--- src/rtl/branch_hazard_ctrl.sv ---
// -----------------------------------------------------------------------------
// branch_hazard_ctrl
//
// Purpose
//   Hazard controller for a branch resolved in the ID stage. The branch
//   operands (id_rs / id_rt) are checked against the destinations of the
//   instructions currently in EX and MEM:
//     - a load in EX needs two stall cycles before its data can be forwarded;
//     - an ALU op in EX, or a load in MEM, needs one stall cycle;
//     - an ALU op in MEM is forwarded straight into the comparator.
//   While stalled, the comparator is suppressed, PC and IF/ID are frozen and
//   a bubble is pushed into ID/EX. When not stalled, a taken comparator
//   result redirects the PC and flushes IF/ID in the same cycle.
//
//   The stall length is held in a small down-counter. Once a stall has
//   started, the hazard inputs are ignored until the counter expires. On
//   the first IDLE cycle afterwards the hazard check runs again, so a new
//   hazard starts a new stall.
//
// Ports
//   clk            rising-edge clock
//   rst_n          asynchronous reset, active low
//   branch_cond    ID branch type (BR_NOT_BRANCH disables all operand matching)
//   id_rs, id_rt   branch source registers
//   ex_reg_write   EX instruction writes the register file
//   ex_mem_read    EX instruction is a load
//   ex_rd          EX destination register
//   mem_reg_write  MEM instruction writes the register file
//   mem_mem_read   MEM instruction is a load
//   mem_rd         MEM destination register
//   branch_check   comparator result (taken)
//   stall_compare  suppress comparator, freeze PC and IF/ID
//   idex_bubble    insert NOP into ID/EX
//   fwd_a, fwd_b   1 = compare operand from EX/MEM ALU result, 0 = regfile
//   pc_src         load branch target into PC
//   ifid_flush     clear IF/ID on the next edge
//   stall_cycles   (BRANCH_STALL_STATS_EN only) saturating count of stall cycles
//   taken_count    (BRANCH_STALL_STATS_EN only) saturating count of redirects
//
// Configuration
//   Define BRANCH_STALL_STATS_EN to add the two 32-bit statistics counters.
//   The hazard behaviour is identical with or without them.
// -----------------------------------------------------------------------------
module branch_hazard_ctrl #(
  parameter int RADDR_W = 5,
  parameter int CNT_W   = 2
) (
  input  logic               clk,
  input  logic               rst_n,
  input  logic [1:0]         branch_cond,
  input  logic [RADDR_W-1:0] id_rs,
  input  logic [RADDR_W-1:0] id_rt,
  input  logic               ex_reg_write,
  input  logic               ex_mem_read,
  input  logic [RADDR_W-1:0] ex_rd,
  input  logic               mem_reg_write,
  input  logic               mem_mem_read,
  input  logic [RADDR_W-1:0] mem_rd,
  input  logic               branch_check,
  output logic               stall_compare,
  output logic               idex_bubble,
  output logic               fwd_a,
  output logic               fwd_b,
  output logic               pc_src,
`ifdef BRANCH_STALL_STATS_EN
  output logic [31:0]        stall_cycles,
  output logic [31:0]        taken_count,
`endif
  output logic               ifid_flush
);

  // Branch-type encoding shared with the decoder. Only "not a branch" affects
  // this block; beq (2'b01) and bne (2'b10) are treated the same way.
  localparam logic [1:0] BR_NOT_BRANCH = 2'b00;

  typedef enum logic {
    IDLE = 1'b0,
    WAIT = 1'b1
  } state_t;

  state_t             state;
  state_t             state_nxt;
  logic [CNT_W-1:0]   cnt;
  logic [CNT_W-1:0]   cnt_nxt;

  logic               br_active;
  logic [CNT_W-1:0]   need_rs;
  logic [CNT_W-1:0]   need_rt;
  logic [CNT_W-1:0]   need_n;
  logic               stall;

  // A source register matches a producer only for a real branch, and r0 never
  // matches because it is hard-wired to zero.
  function automatic logic reg_hit(input logic               active,
                                   input logic [RADDR_W-1:0] src,
                                   input logic [RADDR_W-1:0] dst);
    return active && (dst != '0) && (dst == src);
  endfunction

  // Stall cycles needed before one source operand can be read or forwarded.
  function automatic logic [CNT_W-1:0] stall_need(input logic active,
                                                  input logic [RADDR_W-1:0] src);
    logic hit_ex;
    logic hit_mem;
    hit_ex  = reg_hit(active, src, ex_rd);
    hit_mem = reg_hit(active, src, mem_rd);
    if (ex_mem_read && hit_ex) begin
      return CNT_W'(2);
    end else if (ex_reg_write && hit_ex) begin
      return CNT_W'(1);
    end else if (mem_mem_read && hit_mem) begin
      return CNT_W'(1);
    end
    return '0;
  endfunction

  assign br_active = (branch_cond != BR_NOT_BRANCH);

  always_comb begin
    need_rs = stall_need(br_active, id_rs);
    need_rt = stall_need(br_active, id_rt);
    need_n  = (need_rs > need_rt) ? need_rs : need_rt;
  end

  // ---- state register ------------------------------------------------------
  always_ff @(posedge clk or negedge rst_n) begin
    if (!rst_n) begin
      state <= IDLE;
      cnt   <= '0;
    end else begin
      state <= state_nxt;
      cnt   <= cnt_nxt;
    end
  end

  // ---- next state / stall decision -----------------------------------------
  // The current cycle is always one of the stall cycles. The counter keeps
  // the number of stall cycles that remain after it.
  always_comb begin
    state_nxt = state;
    cnt_nxt   = cnt;
    stall     = 1'b0;
    unique case (state)
      IDLE: begin
        if (need_n != '0) begin
          stall   = 1'b1;
          cnt_nxt = need_n - CNT_W'(1);
          if (need_n > CNT_W'(1)) begin
            state_nxt = WAIT;
          end
        end
      end
      WAIT: begin
        // WAIT is entered only with cnt >= 1, so this decrement cannot wrap.
        stall   = 1'b1;
        cnt_nxt = cnt - CNT_W'(1);
        if (cnt == CNT_W'(1)) begin
          state_nxt = IDLE;
        end
      end
      default: begin
        state_nxt = IDLE;
        cnt_nxt   = '0;
      end
    endcase
  end

  // ---- outputs -------------------------------------------------------------
  assign stall_compare = stall;
  assign idex_bubble   = stall;

  // Only a non-load ALU result in MEM can be forwarded. Load data is not
  // available yet at that point. WB needs no forwarding because the
  // register file is written before it is read.
  assign fwd_a = mem_reg_write && !mem_mem_read && reg_hit(br_active, id_rs, mem_rd);
  assign fwd_b = mem_reg_write && !mem_mem_read && reg_hit(br_active, id_rt, mem_rd);

  // A taken result during a stall means the comparator fault; it is ignored.
  assign pc_src     = branch_check && !stall;
  assign ifid_flush = branch_check && !stall;

`ifdef BRANCH_STALL_STATS_EN
  function automatic logic [31:0] sat_inc(input logic [31:0] v);
    return (v == 32'hFFFF_FFFF) ? v : v + 32'd1;
  endfunction

  // ---- statistics counters -------------------------------------------------
  always_ff @(posedge clk or negedge rst_n) begin
    if (!rst_n) begin
      stall_cycles <= '0;
      taken_count  <= '0;
    end else begin
      if (stall) begin
        stall_cycles <= sat_inc(stall_cycles);
      end
      if (branch_check && !stall) begin
        taken_count <= sat_inc(taken_count);
      end
    end
  end
`endif

endmodule
--- config.mk ---
export PLATFORM = ihp-sg13g2
export DESIGN_NAME = branch_hazard_ctrl
export DESIGN_NICKNAME = d
export VERILOG_FILES = /design/src/rtl/branch_hazard_ctrl.sv
export SDC_FILE = /design/constraint.sdc
export NUM_CORES = 1
export LEC_CHECK = 0
export BUFFER_PORTS_ARGS = -buffer_cell sg13g2_buf_2
export CAP_MARGIN = 20
export CORE_AREA = 18 18 81 84
export DETAILED_ROUTE_END_ITERATION = 6
export DIE_AREA = 0 0 99 102
export GPL_TIMING_DRIVEN = 0
export PLACE_DENSITY_LB_ADDON = 0.05
export SYNTH_ARGS = -nofsm -noshare
export SYNTH_HDL_FRONTEND = slang
export SYNTH_SLANG_ARGS = --single-unit
--- constraint.sdc ---
create_clock -name clk -period 0.8 [get_ports clk]
set_clock_uncertainty 0.05 [all_clocks]
set_input_delay 0.08 -clock clk [delete_from_list [all_inputs] [get_ports clk]]
set_output_delay 0.08 -clock clk [all_outputs]
set_load 0.005 [all_outputs]
==> impl_table.tex, run 1 <==
\begin{tabular}{lr}
\hline
Metric & Value \\
\hline
\multicolumn{2}{l}{\textbf{Run status}} \\
Run status & finished, violations left \\
Violations in the final reports & setup timing \\
\multicolumn{2}{l}{\textbf{Yosys}} \\
Average instance area after synthesis & 12.7 um\^{}2 \\
Ys Warns & 1 \\
Share of the synthesized area in the top cell type & roughly 28\% \\
Synthesized instance count & 66 \\
Netlist area before placement & 836 um\^{}2 \\
Net Count, Synth & 95 \\
Portion of the post-synthesis area used by sequential elements & 17.6\% \\
Total of flip-flops plus latches after synthesis & 3 \\
Library cell occupying the most area in the post-synthesis netlist & sg13g2\_xor2\_1 \\
Top area cells in the synthesized netlist & sg13g2\_xor2\_1, sg13g2\_dfrbpq\_1, sg13g2\_xnor2\_1, sg13g2\_nor2\_1, sg13g2\_nor3\_1 \\
Number of distinct library cells after synthesis & 20 \\
\multicolumn{2}{l}{\textbf{Floorplan}} \\
Number of top-level pins & 35 \\
Total Die Area & around 10,000 um\^{}2 \\
Placeable core region & 4010 um\^{}2 \\
Initial Util & between 20\% and 30\% \\
Vertical die dimension & 102 um \\
Die Width & just under 100 um \\
Number of well-tap cells placed & 0 \\
Site row count & 17 \\
\multicolumn{2}{l}{\textbf{Clock tree}} \\
Clock-pin transition on the worst setup and hold timing paths & around 0.03 ns \\
Htree depth & 1 \\
Clock tree root driver cell & sg13g2\_buf\_2 \\
Max Buffers Root-to-Sink & 2 \\
Cts bufs inserted & 3 \\
Clock sinks & 3 \\
Clock tree from TritonCTS & built \\
Hold bufs inserted after CTS & 0 \\
Latest clock arrival within the worst-skew pair & between 0.1 and 0.15 ns \\
\multicolumn{2}{l}{\textbf{Placed design}} \\
Post-Place Cells & 100 \\
Final HPWL DP & roughly 2.2 mm \\
Worst slack at placement & -0.290 ns \\
Final weighted congestion in routability-driven placement & 0.512 \\
DP Area & around 1200 um\^{}2 \\
Count of buffers from port buffering & 34 \\
\multicolumn{2}{l}{\textbf{Timing}} \\
Number of max-fanout violations in the final report & 0 \\
Setup repair after global routing missed its margin & yes \\
Post-layout worst setup margin & -0.200 ns \\
Least-Margin Pin Slew & $\sim$0.13 ns \\
Highest Clock Rate & around 1.0 GHz \\
Final-layout setup total negative slack & -0.949 ns \\
Final critical-path required period & around 1.0 ns \\
Final-report setup violation count & 9 \\
Period Utilization, post-route & 125\% \\
Max\_slew headroom & a little over nine tenths \\
Min Hold Slack & between 0.07 and 0.08 ns \\
Pins Over Slew Limit & 0 \\
Final hold vios & 0 \\
\multicolumn{2}{l}{\textbf{Setup path}} \\
Worst Setup End Kind & output pin \\
Required @ worst endpoint & roughly 0.67 ns \\
Critical path peak fanout & 4 \\
Startpoint Class & input port \\
Arrival time reported for the critical path endpoint & around 0.87 ns \\
Critical path class & input port to output pin \\
\multicolumn{2}{l}{\textbf{Power}} \\
Sequential Power Share & a little over a third \\
Net switching power figure & around 230 uW \\
Cell-internal power & 642 uW \\
Sw Ratio & 26.2\% \\
Leakage & about 160 nW \\
Maximum VDD drop & 0.00155 V \\
Part of the power in the clock network & around 15\% \\
Total Power & approximately 870 uW \\
Combinational group share of total power & approximately half \\
Power per cell area & between 400 and 500 nW/um\^{}2 \\
\multicolumn{2}{l}{\textbf{Final layout}} \\
Count of nets after finishing & around 150 \\
Commonest cells after routing, fill and taps aside & sg13g2\_buf\_2, sg13g2\_xor2\_1, sg13g2\_buf\_1 \\
Area added between synthesis and finish & 111\% \\
Fraction of final layout cells with drive strength greater than 1 & a little under half \\
Most common cell after layout, fill and taps aside & sg13g2\_buf\_2 \\
Post-layout instance area & around 1800 um\^{}2 \\
Filler-free cell count of the finished design & roughly 120 \\
Layout fillers & approximately 250 \\
Final core occ & between 40 and 50\% \\
Diodes inserted & 0 \\
\multicolumn{2}{l}{\textbf{Detailed routing}} \\
Final WL & between 2 and 3 mm \\
DRC violation count after routing & 0 \\
First DRT Iteration DRCs & 16 \\
Via Count & 520 \\
Via density per instance & 4.52 \\
Number of iterations in the first detailed-routing pass & 4 \\
Detailed-route wire length per cell & $\sim$24 um \\
Final antenna-violating net count & 0 \\
\multicolumn{2}{l}{\textbf{Flow run}} \\
Maxcap violations & 0 \\
\multicolumn{2}{l}{\textbf{Global route}} \\
Overall global routing resource usage & under 10\% \\
Number of global-route vias before repair & $\sim$640 \\
Pin count of the biggest net entering global routing & 7 \\
Sum of overflow across all layers after global routing & 0 \\
Antenna violations before repair & 0 \\
First-pass GRT wire length & 4.24 mm \\
\multicolumn{2}{l}{\textbf{Hold path}} \\
Worst Hold Class & input port to asynchronous set/reset pin \\
\hline
\end{tabular}
## synthesized netlist by cell type (all sizes together)
cell type and instances:
nor3 6, xor2 16, nor4 2, nand2b 1, a21o 2, o21ai 4
nand3b 1, nor2 7, a22oi 1, nand3 2, dfrbpq 3, nand2 3
or2 2, or3 1, xnor2 5, buf 2, inv 6, a21oi 2
## cells by family (layout without fill, tap and decap cells)
logic type,Yosys count,in the layout,synth area share (%)
buffers and inverters,8,57,5.64
AOI/OAI and AO/OA,9,9,10.8
DFF,3,3,17.6
xor gates and xnor gates,21,21,36.4
and+or+nand+nor,25,25,29.5
## per-layer routing
metal | global-route usage (%) | wire length, um
Metal5 | 0 | 0
Metal4 | 0 | 0
Metal3 | 5.43 | 1030
Metal2 | 11.3 | 1700
## flip-flops by register name, summed over array words and instances (netlist names)
name   count
cnt        2
state      1
## what timing repair did
action                                  CTS  global route
pin swaps                                33            18
gates resized for setup                  29             7
setup buffers                            17             6
hold endpoints to repair                  0             0
endpoints found under the setup margin    8             9
## path summary, 6_finish.rpt
kind	start	end	slack (ns)	cells past startpoint
setup reg to reg	state$_DFF_PN0_	cnt[1]$_DFFE_PN0P_	0.06	3
setup / recovery	ex_rd[4]	pc_src	-0.20	9
hold / removal	rst_n	cnt[0]$_DFFE_PN0P_	0.07	1
max in group asynchronous	rst_n	state$_DFF_PN0_	0.60	1
hold reg to reg	cnt[1]$_DFFE_PN0P_	cnt[1]$_DFFE_PN0P_	0.27	2
min in group clk	ex_mem_read	state$_DFF_PN0_	0.10	3
## power groups by stage
stage / clock [mW] / combinational (mW) / sequential, mW
after floorplan: 0 / 0.178 / 0.306
after global placement: 0 / 0.303 / 0.317
after detailed placement: 0 / 0.302 / 0.315
after CTS: 0.134 / 0.405 / 0.313
after global routing: 0.146 / 0.477 / 0.318
final: 0.131 / 0.428 / 0.311
## critical path: stages
cell            delay, ns
sg13g2_buf_8         0.05
sg13g2_xor2_1        0.12
sg13g2_nor3_2        0.06
sg13g2_a22oi_1       0.12
sg13g2_nor3_2        0.05
sg13g2_or3_2         0.18
sg13g2_nor2_2        0.06
sg13g2_buf_1         0.07
sg13g2_buf_2         0.07
## area by class of cell
| type | instances | area (um^2) | share of cell area [%] |
|---|---|---|---|
| Buffer | 2 | 14.5 | 0.821 |
| Clock buffer | 3 | 27.2 | 1.54 |
| Clock inverter | 1 | 5.44 | 0.308 |
| Inverter | 6 | 32.7 | 1.85 |
| Multi-Input combinational cell | 55 | 700 | 39.6 |
| Sequential cell | 3 | 147 | 8.32 |
| Timing Repair Buffer | 45 | 840 | 47.5 |
(Power assumes the default switching activity.)
==> inputs of run 2 (changes only) <==
--- a/config.mk
+++ b/config.mk
@@ -7,9 +7,9 @@
 export LEC_CHECK = 0
 export BUFFER_PORTS_ARGS = -buffer_cell sg13g2_buf_2
 export CAP_MARGIN = 20
-export CORE_AREA = 18 18 81 84
+export CORE_AREA = 22 22 85 88
 export DETAILED_ROUTE_END_ITERATION = 6
-export DIE_AREA = 0 0 99 102
+export DIE_AREA = 0 0 107 110
 export GPL_TIMING_DRIVEN = 0
 export PLACE_DENSITY_LB_ADDON = 0.05
 export SYNTH_ARGS = -nofsm -noshare
==> run 2 against run 1 <==
Non-clock buffer count shrank 1. Clock-buffer cell count is the same. The run still ends with setup timing unresolved. Via count grew 5.0%. Maximum frequency shrank 4.8%. Routed wire length grew 2.7%. Hold slack gained 0.0028 ns. Critical path depth is the same. Sequential cell count is the same. Largest power group unchanged. Sequential share of layout area is essentially flat.
==> impl_table.tex, run 2 (same netlist as run 1, synthesis figures left out) <==
\begin{tabular}{lr}
\hline
Metric & Value \\
\hline
\multicolumn{2}{l}{\textbf{Run status}} \\
Run status & finished, violations left \\
Violations in the final reports & setup timing \\
\multicolumn{2}{l}{\textbf{Final layout}} \\
Layout fillers & 258 (+2.0\%) \\
Area added between synthesis and finish & 110\% \\
Diodes inserted & 0 (unchanged) \\
Fraction of final layout cells with drive strength greater than 1 & 45.6\% (+0.40 points) \\
Most common cell after layout, fill and taps aside & sg13g2\_buf\_2 \\
Flip-flop count of the largest register after layout & 2 (unchanged) \\
Commonest cells after routing, fill and taps aside & sg13g2\_buf\_2, sg13g2\_xor2\_1, sg13g2\_buf\_1, sg13g2\_buf\_8, sg13g2\_buf\_16 \\
Count of nets after finishing & 144 (-0.69\%) \\
Filler-free cell count of the finished design & 114 (-0.87\%) \\
Largest Register & cnt \\
Registers with the most flip-flops & cnt (2), state (1) \\
Post-layout instance area & 1760 um\^{}2 (-0.41\%) \\
\multicolumn{2}{l}{\textbf{Placed design}} \\
Post-Place Cells & 100 (unchanged) \\
DP Area & 1150 um\^{}2 (unchanged) \\
Final HPWL DP & 2.22 mm (+1.3\%) \\
Count of buffers from port buffering & 34 (unchanged) \\
Final weighted congestion in routability-driven placement & 0.529 (+3.3\%) \\
\multicolumn{2}{l}{\textbf{Global route}} \\
Number of global-route vias before repair & 613 (-3.6\%) \\
Antenna violations before repair & 0 (unchanged) \\
Pin count of the biggest net entering global routing & 7 (unchanged) \\
Overall global routing resource usage & 3.19\% (-0.85 points) \\
First-pass GRT wire length & 3.91 mm (-7.8\%) \\
Sum of overflow across all layers after global routing & 0 (unchanged) \\
\multicolumn{2}{l}{\textbf{Power}} \\
Total Power & 865 uW (-0.61\%) \\
Leakage & 161 nW (+1.9\%) \\
Maximum VDD drop & 0.00166 V (+7.2\%) \\
Power per cell area & 491 nW/um\^{}2 (-0.20\%) \\
\multicolumn{2}{l}{\textbf{Floorplan}} \\
Die Width & 107 um (+8.1\%) \\
Number of top-level pins & 35 (unchanged) \\
Total Die Area & 11,800 um\^{}2 (+17\%) \\
Placeable core region & 4040 um\^{}2 (+0.77\%) \\
Site row count & 17 (unchanged) \\
Initial Util & 20.7\% (-0.16 points) \\
Vertical die dimension & 110 um (+7.8\%) \\
Number of well-tap cells placed & 0 (unchanged) \\
\multicolumn{2}{l}{\textbf{Clock tree}} \\
Hold bufs inserted after CTS & 0 (unchanged) \\
Clock tree from TritonCTS & built \\
Latest clock arrival within the worst-skew pair & 0.14 ns (about the same) \\
Clock sinks & 3 (unchanged) \\
Htree depth & 1 (unchanged) \\
Clock-pin transition on the worst setup and hold timing paths & 0.03 ns (about the same) \\
Max Buffers Root-to-Sink & 2 (unchanged) \\
Cts bufs inserted & 3 (unchanged) \\
Clock tree root driver cell & sg13g2\_buf\_2 \\
\multicolumn{2}{l}{\textbf{Hold path}} \\
Worst Hold Class & input port to asynchronous set/reset pin \\
\multicolumn{2}{l}{\textbf{Setup path}} \\
Critical path peak fanout & 4 (unchanged) \\
Worst-path cell with the longest stage delay & sg13g2\_or3\_2 \\
Critical path class & input port to output pin \\
Terminus of the critical flop-to-flop path & cnt[1]\$\_DFFE\_PN0P\_ \\
Startpoint Class & input port \\
Crit path launch & mem\_rd[1] \\
Critical Path Max Stage Delay & 0.21 ns (+0.03 ns) \\
Cell class contributing the biggest share of worst-path delay & simple AND/OR/NAND/NOR gates \\
Setup slack of the most critical reg-to-reg path & 0.04 ns (-0.02 ns) \\
Arrival time reported for the critical path endpoint & 0.92 ns (+0.05 ns) \\
Critical path buffers and inverters & 3 (unchanged) \\
Critical Path Most Common Cell & sg13g2\_a21oi\_2 \\
Worst Reg2Reg Path Length in Cells & 3 (unchanged) \\
Startpoint of the worst-slack reg-to-reg timing path & state\$\_DFF\_PN0\_ \\
Worst Setup End Kind & output pin \\
Required @ worst endpoint & 0.67 ns (about the same) \\
Cells traversed along the worst timing path & buf\_16 > nor4\_2 > a21oi\_2 > nand2\_2 > a21oi\_2 > or3\_2 > nor2\_2 > buf\_1 > buf\_2 \\
\multicolumn{2}{l}{\textbf{Detailed routing}} \\
First DRT Iteration DRCs & 13 (-3) \\
Detailed-route wire length per cell & 24.5 um (+3.6\%) \\
Via density per instance & 4.79 (+5.9\%) \\
Via Count & 546 (+5.0\%) \\
Number of iterations in the first detailed-routing pass & 4 (unchanged) \\
DRC violation count after routing & 0 (unchanged) \\
Final WL & 2.80 mm (+2.7\%) \\
Final antenna-violating net count & 0 (unchanged) \\
\multicolumn{2}{l}{\textbf{Timing}} \\
Min Hold Slack & 0.0771 ns (+0.00283 ns) \\
Highest Clock Rate & 0.952 GHz (-4.8\%) \\
Final hold vios & 0 (unchanged) \\
Post-layout worst setup margin & -0.250 ns (-0.0505 ns) \\
Final-report setup violation count & 9 (unchanged) \\
Number of max-fanout violations in the final report & 0 (unchanged) \\
Setup repair after global routing missed its margin & yes \\
Final critical-path required period & 1.05 ns (+0.0505 ns) \\
Max\_slew headroom & 93.5\% (-1.4 points) \\
Pins Over Slew Limit & 0 (unchanged) \\
Period Utilization, post-route & 131\% (+6.3 points) \\
Least-Margin Pin Slew & 0.162 ns (+0.0363 ns) \\
\multicolumn{2}{l}{\textbf{Flow run}} \\
Maxcap violations & 0 (unchanged) \\
\hline
\end{tabular}
[run 2: worst reg2reg max path, stage by stage, from the launching register on]
cell and delay, ns:
sg13g2_dfrbpq_1 0.21, sg13g2_or3_2 0.22, sg13g2_buf_1 0.08, sg13g2_o21ai_1 0.07
[run 2: worst max-delay path by stage]
stage,to,cells past startpoint
floorplan,pc_src,7
global placement,pc_src,9
detailed placement,pc_src,9
CTS,pc_src,9
global route,pc_src,9
finish,pc_src,9
[run 2: layer usage]
layer   wire length, um  vias up  global-route usage (%)  part of all wire [%]
Metal5                0        -                       0                     0
Metal4               12        0                       0                  0.43
Metal3             1220        4                    5.06                    44
Metal2             1570      225                    8.01                    56
Metal1                -      317                       -                     -
[run 2: report_power, final]
part	switching (mW)	total (mW)	internal, mW
registers	0.0309	0.313	0.282
logic	0.148	0.427	0.279
clock network	0.0483	0.125	0.0768
total	0.227	0.865	0.637
[run 2: repair_timing]
action,CTS,global route
endpoints found under the setup margin,8,9
setup buffers,15,6
gates resized for setup,29,7
pin swaps,30,16
hold endpoints to repair,0,0
[run 2: cell type report]
| type | count | area [um^2] | area share, % |
|---|---|---|---|
| plain buffers | 2 | 14.5 | 0.825 |
| clock buffers | 3 | 27.2 | 1.55 |
| clock inverters | 1 | 5.44 | 0.309 |
| inverters | 6 | 32.7 | 1.86 |
| multi-input cells | 55 | 700 | 39.8 |
| flip-flops and latches | 3 | 147 | 8.35 |
| repair buffers | 44 | 833 | 47.3 |
[run 2: per-stage QoR]
stage	setup slack [ns]	setup TNS, ns	util (%)
2_1_floorplan	-0.0461	-0.123	-
3_3_place_gp	-0.305	-1.74	28.6
3_5_place_dp	-0.299	-1.65	28.6
4_1_cts	-0.237	-1.16	40.7
5_1_grt	-0.307	-1.74	43.6
6_report	-0.250	-1.24	43.6
==> inputs of run 3 (changes only) <==
--- a/config.mk
+++ b/config.mk
@@ -8,6 +8,7 @@
 export BUFFER_PORTS_ARGS = -buffer_cell sg13g2_buf_2
 export CAP_MARGIN = 20
 export CORE_AREA = 22 22 85 88
+export CTS_BUF_LIST = sg13g2_buf_8
 export DETAILED_ROUTE_END_ITERATION = 6
 export DIE_AREA = 0 0 107 110
 export GPL_TIMING_DRIVEN = 0
==> constraint.sdc (replaced) <==
create_clock -name clk -period 1 [get_ports clk]
set_clock_uncertainty 0.05 [all_clocks]
set_input_delay 0.1 -clock clk [delete_from_list [all_inputs] [get_ports clk]]
set_output_delay 0.1 -clock clk [all_outputs]
set_load 0.005 [all_outputs]
==> run 3 against run 2 <==
The run still ends with setup timing unresolved. Non-clock buffer count up 3. Hold slack gained 0.040 ns. Combinational power shrank 20%. Routed wire length decreased by 2.9%. Total power is 0.76% higher. Sequential share of layout area is 0.060 points lower. Worst setup slack better by 0.19 ns. Final area rose by 0.72%. First-iteration DRC count increased by 38%. Largest cell class unchanged.
==> impl_table.tex, run 3 (same netlist as run 1, synthesis figures left out) <==
\begin{tabular}{lr}
\hline
Metric & Value \\
\hline
\multicolumn{2}{l}{\textbf{Run status}} \\
Run status & finished, violations left \\
Violations in the final reports & setup timing \\
\multicolumn{2}{l}{\textbf{Global route}} \\
Overall global routing resource usage & 3.49\% (+0.30 points) \\
Number of global-route vias before repair & 665 (+8.5\%) \\
Pin count of the biggest net entering global routing & 7 (unchanged) \\
Antenna violations before repair & 0 (unchanged) \\
Sum of overflow across all layers after global routing & 0 (unchanged) \\
First-pass GRT wire length & 4.41 mm (+13\%) \\
\multicolumn{2}{l}{\textbf{Setup path}} \\
Critical path class & input port to output pin \\
Startpoint Class & input port \\
Critical path endpoint & pc\_src \\
Startpoint of the worst-slack reg-to-reg timing path & state\$\_DFF\_PN0\_ \\
Worst Reg2Reg Path Length in Cells & 4 (+1) \\
Critical path peak fanout & 3 (-1) \\
Setup slack of the most critical reg-to-reg path & 0.15 ns (+0.11 ns) \\
Terminus of the critical flop-to-flop path & cnt[1]\$\_DFFE\_PN0P\_ \\
Required @ worst endpoint & 0.85 ns (+0.18 ns) \\
Worst Setup End Kind & output pin \\
Crit path launch & ex\_rd[4] \\
Arrival time reported for the critical path endpoint & 0.91 ns (about the same) \\
\multicolumn{2}{l}{\textbf{Power}} \\
Leakage & 157 nW (-2.2\%) \\
Maximum VDD drop & 0.00152 V (-8.5\%) \\
Total Power & 871 uW (+0.76\%) \\
Power per cell area & 492 nW/um\^{}2 (about the same) \\
\multicolumn{2}{l}{\textbf{Timing}} \\
Final hold vios & 0 (unchanged) \\
Pins Over Slew Limit & 0 (unchanged) \\
Highest Clock Rate & roughly 0.94 GHz \\
Post-layout worst setup margin & -0.0648 ns (+0.185 ns) \\
Least-Margin Pin Slew & 0.144 ns (-0.0181 ns) \\
Number of max-fanout violations in the final report & 0 (unchanged) \\
Final-report setup violation count & 6 (-3) \\
Max\_slew headroom & 94.3\% (+0.72 points) \\
Period Utilization, post-route & 106\% \\
Final critical-path required period & between 1 and 1.5 ns \\
Min Hold Slack & 0.117 ns (+0.0402 ns) \\
Setup repair after global routing missed its margin & yes \\
\multicolumn{2}{l}{\textbf{Detailed routing}} \\
Final antenna-violating net count & 0 (unchanged) \\
Via density per instance & 4.70 (-1.9\%) \\
Via Count & 550 (+0.73\%) \\
Final WL & 2.72 mm (-2.9\%) \\
First DRT Iteration DRCs & 18 (+5) \\
Detailed-route wire length per cell & 23.2 um (-5.4\%) \\
Number of iterations in the first detailed-routing pass & 3 (-1) \\
DRC violation count after routing & 0 (unchanged) \\
\multicolumn{2}{l}{\textbf{Clock tree}} \\
Htree depth & 1 (unchanged) \\
Cts bufs inserted & 3 (unchanged) \\
Hold bufs inserted after CTS & 0 (unchanged) \\
Clock tree root driver cell & sg13g2\_buf\_8 \\
Max Buffers Root-to-Sink & 2 (unchanged) \\
Clock tree from TritonCTS & built \\
Clock-pin transition on the worst setup and hold timing paths & 0.02 ns (about the same) \\
Latest clock arrival within the worst-skew pair & 0.12 ns (-0.02 ns) \\
Clock sinks & 3 (unchanged) \\
\multicolumn{2}{l}{\textbf{Placed design}} \\
Final HPWL DP & 2.24 mm (+0.80\%) \\
Final weighted congestion in routability-driven placement & 0.538 (+1.8\%) \\
Count of buffers from port buffering & 34 (unchanged) \\
\multicolumn{2}{l}{\textbf{Final layout}} \\
Commonest cells after routing, fill and taps aside & sg13g2\_buf\_2, sg13g2\_xor2\_1, sg13g2\_buf\_8 \\
Final core occ & 43.9\% (+0.31 points) \\
Most common cell after layout, fill and taps aside & sg13g2\_buf\_2 \\
Area added between synthesis and finish & 112\% \\
Largest Register & cnt \\
Diodes inserted & 0 (unchanged) \\
Registers with the most flip-flops & cnt (2), state (1) \\
Fraction of final layout cells with drive strength greater than 1 & 43.6\% (-2.0 points) \\
Count of nets after finishing & 147 (+2.1\%) \\
Flip-flop count of the largest register after layout & 2 (unchanged) \\
\multicolumn{2}{l}{\textbf{Hold path}} \\
Worst Hold Class & input port to asynchronous set/reset pin \\
\multicolumn{2}{l}{\textbf{Floorplan}} \\
Initial Util & 20.7\% (unchanged) \\
Vertical die dimension & 110 um (unchanged) \\
Total Die Area & 11,800 um\^{}2 (unchanged) \\
Placeable core region & 4040 um\^{}2 (unchanged) \\
Die Width & 107 um (unchanged) \\
Number of top-level pins & 35 (unchanged) \\
Site row count & 17 (unchanged) \\
Number of well-tap cells placed & 0 (unchanged) \\
\multicolumn{2}{l}{\textbf{Flow run}} \\
Maxcap violations & 0 (unchanged) \\
\hline
\end{tabular}
[run 3: where the power goes]
group / switching, mW / internal, mW
sequential: 0.0246 / 0.226
combinational: 0.121 / 0.221
clock: 0.0559 / 0.222
total: 0.202 / 0.669
[run 3: area by class of cell]
| class | count | area, um^2 |
|---|---|---|
| Sequential cell | 3 | 147 |
| Clock buffer | 3 | 70.8 |
| Inverter | 6 | 32.7 |
| Timing Repair Buffer | 48 | 820 |
| Fill cell | 268 | 2270 |
| Multi-Input combinational cell | 55 | 689 |
| Buffer | 1 | 7.26 |
| Clock inverter | 1 | 5.44 |
[run 3: timing repair]
item                       CTS  global route
pin swaps                   24            25
setup buffers               19             3
resized for setup           19            15
gates cloned                 0             0
setup endpoints to repair    4             8
[run 3: metrics by stage]
stage,TNS [ns],std cells,instance area [um^2],worst slack [ns]
after floorplan,0,66,836,0.0754
after global placement,-0.693,100,1140,-0.186
after detailed placement,-0.531,100,1140,-0.159
after CTS,-0.287,122,1590,-0.0768
after global routing,-0.712,117,1770,-0.151
final,-0.191,117,1770,-0.0648
[run 3: worst max-delay path, cell delays in order]
cell and delay, ns:
sg13g2_buf_16 0.05, sg13g2_xor2_1 0.11, sg13g2_nor3_2 0.05, sg13g2_a22oi_1 0.13
sg13g2_nor3_2 0.07, sg13g2_or3_2 0.20, sg13g2_nor2_2 0.06, sg13g2_buf_1 0.07
sg13g2_buf_2 0.07
[run 3: worst min path at each step]
stage	startpoint	end	slack [ns]	depth (start not counted)
after global placement	rst_n	cnt[1]$_DFFE_PN0P_	0.24	1
after global routing	rst_n	cnt[0]$_DFFE_PN0P_	0.12	1
after detailed placement	rst_n	cnt[1]$_DFFE_PN0P_	0.24	1
final	rst_n	cnt[0]$_DFFE_PN0P_	0.12	1
after CTS	rst_n	state$_DFF_PN0_	0.12	1
after floorplan	rst_n	cnt[0]$_DFFE_PN0P_	0.15	0
[run 3: metal layers]
layer	track usage, %	wire length [um]	share of wire [%]	vias to the layer above
Metal5	0	0	0	-
Metal4	0	1	0.037	0
Metal3	5.57	1180	44	2
Metal2	8.70	1530	56	227
Metal1	-	-	-	321
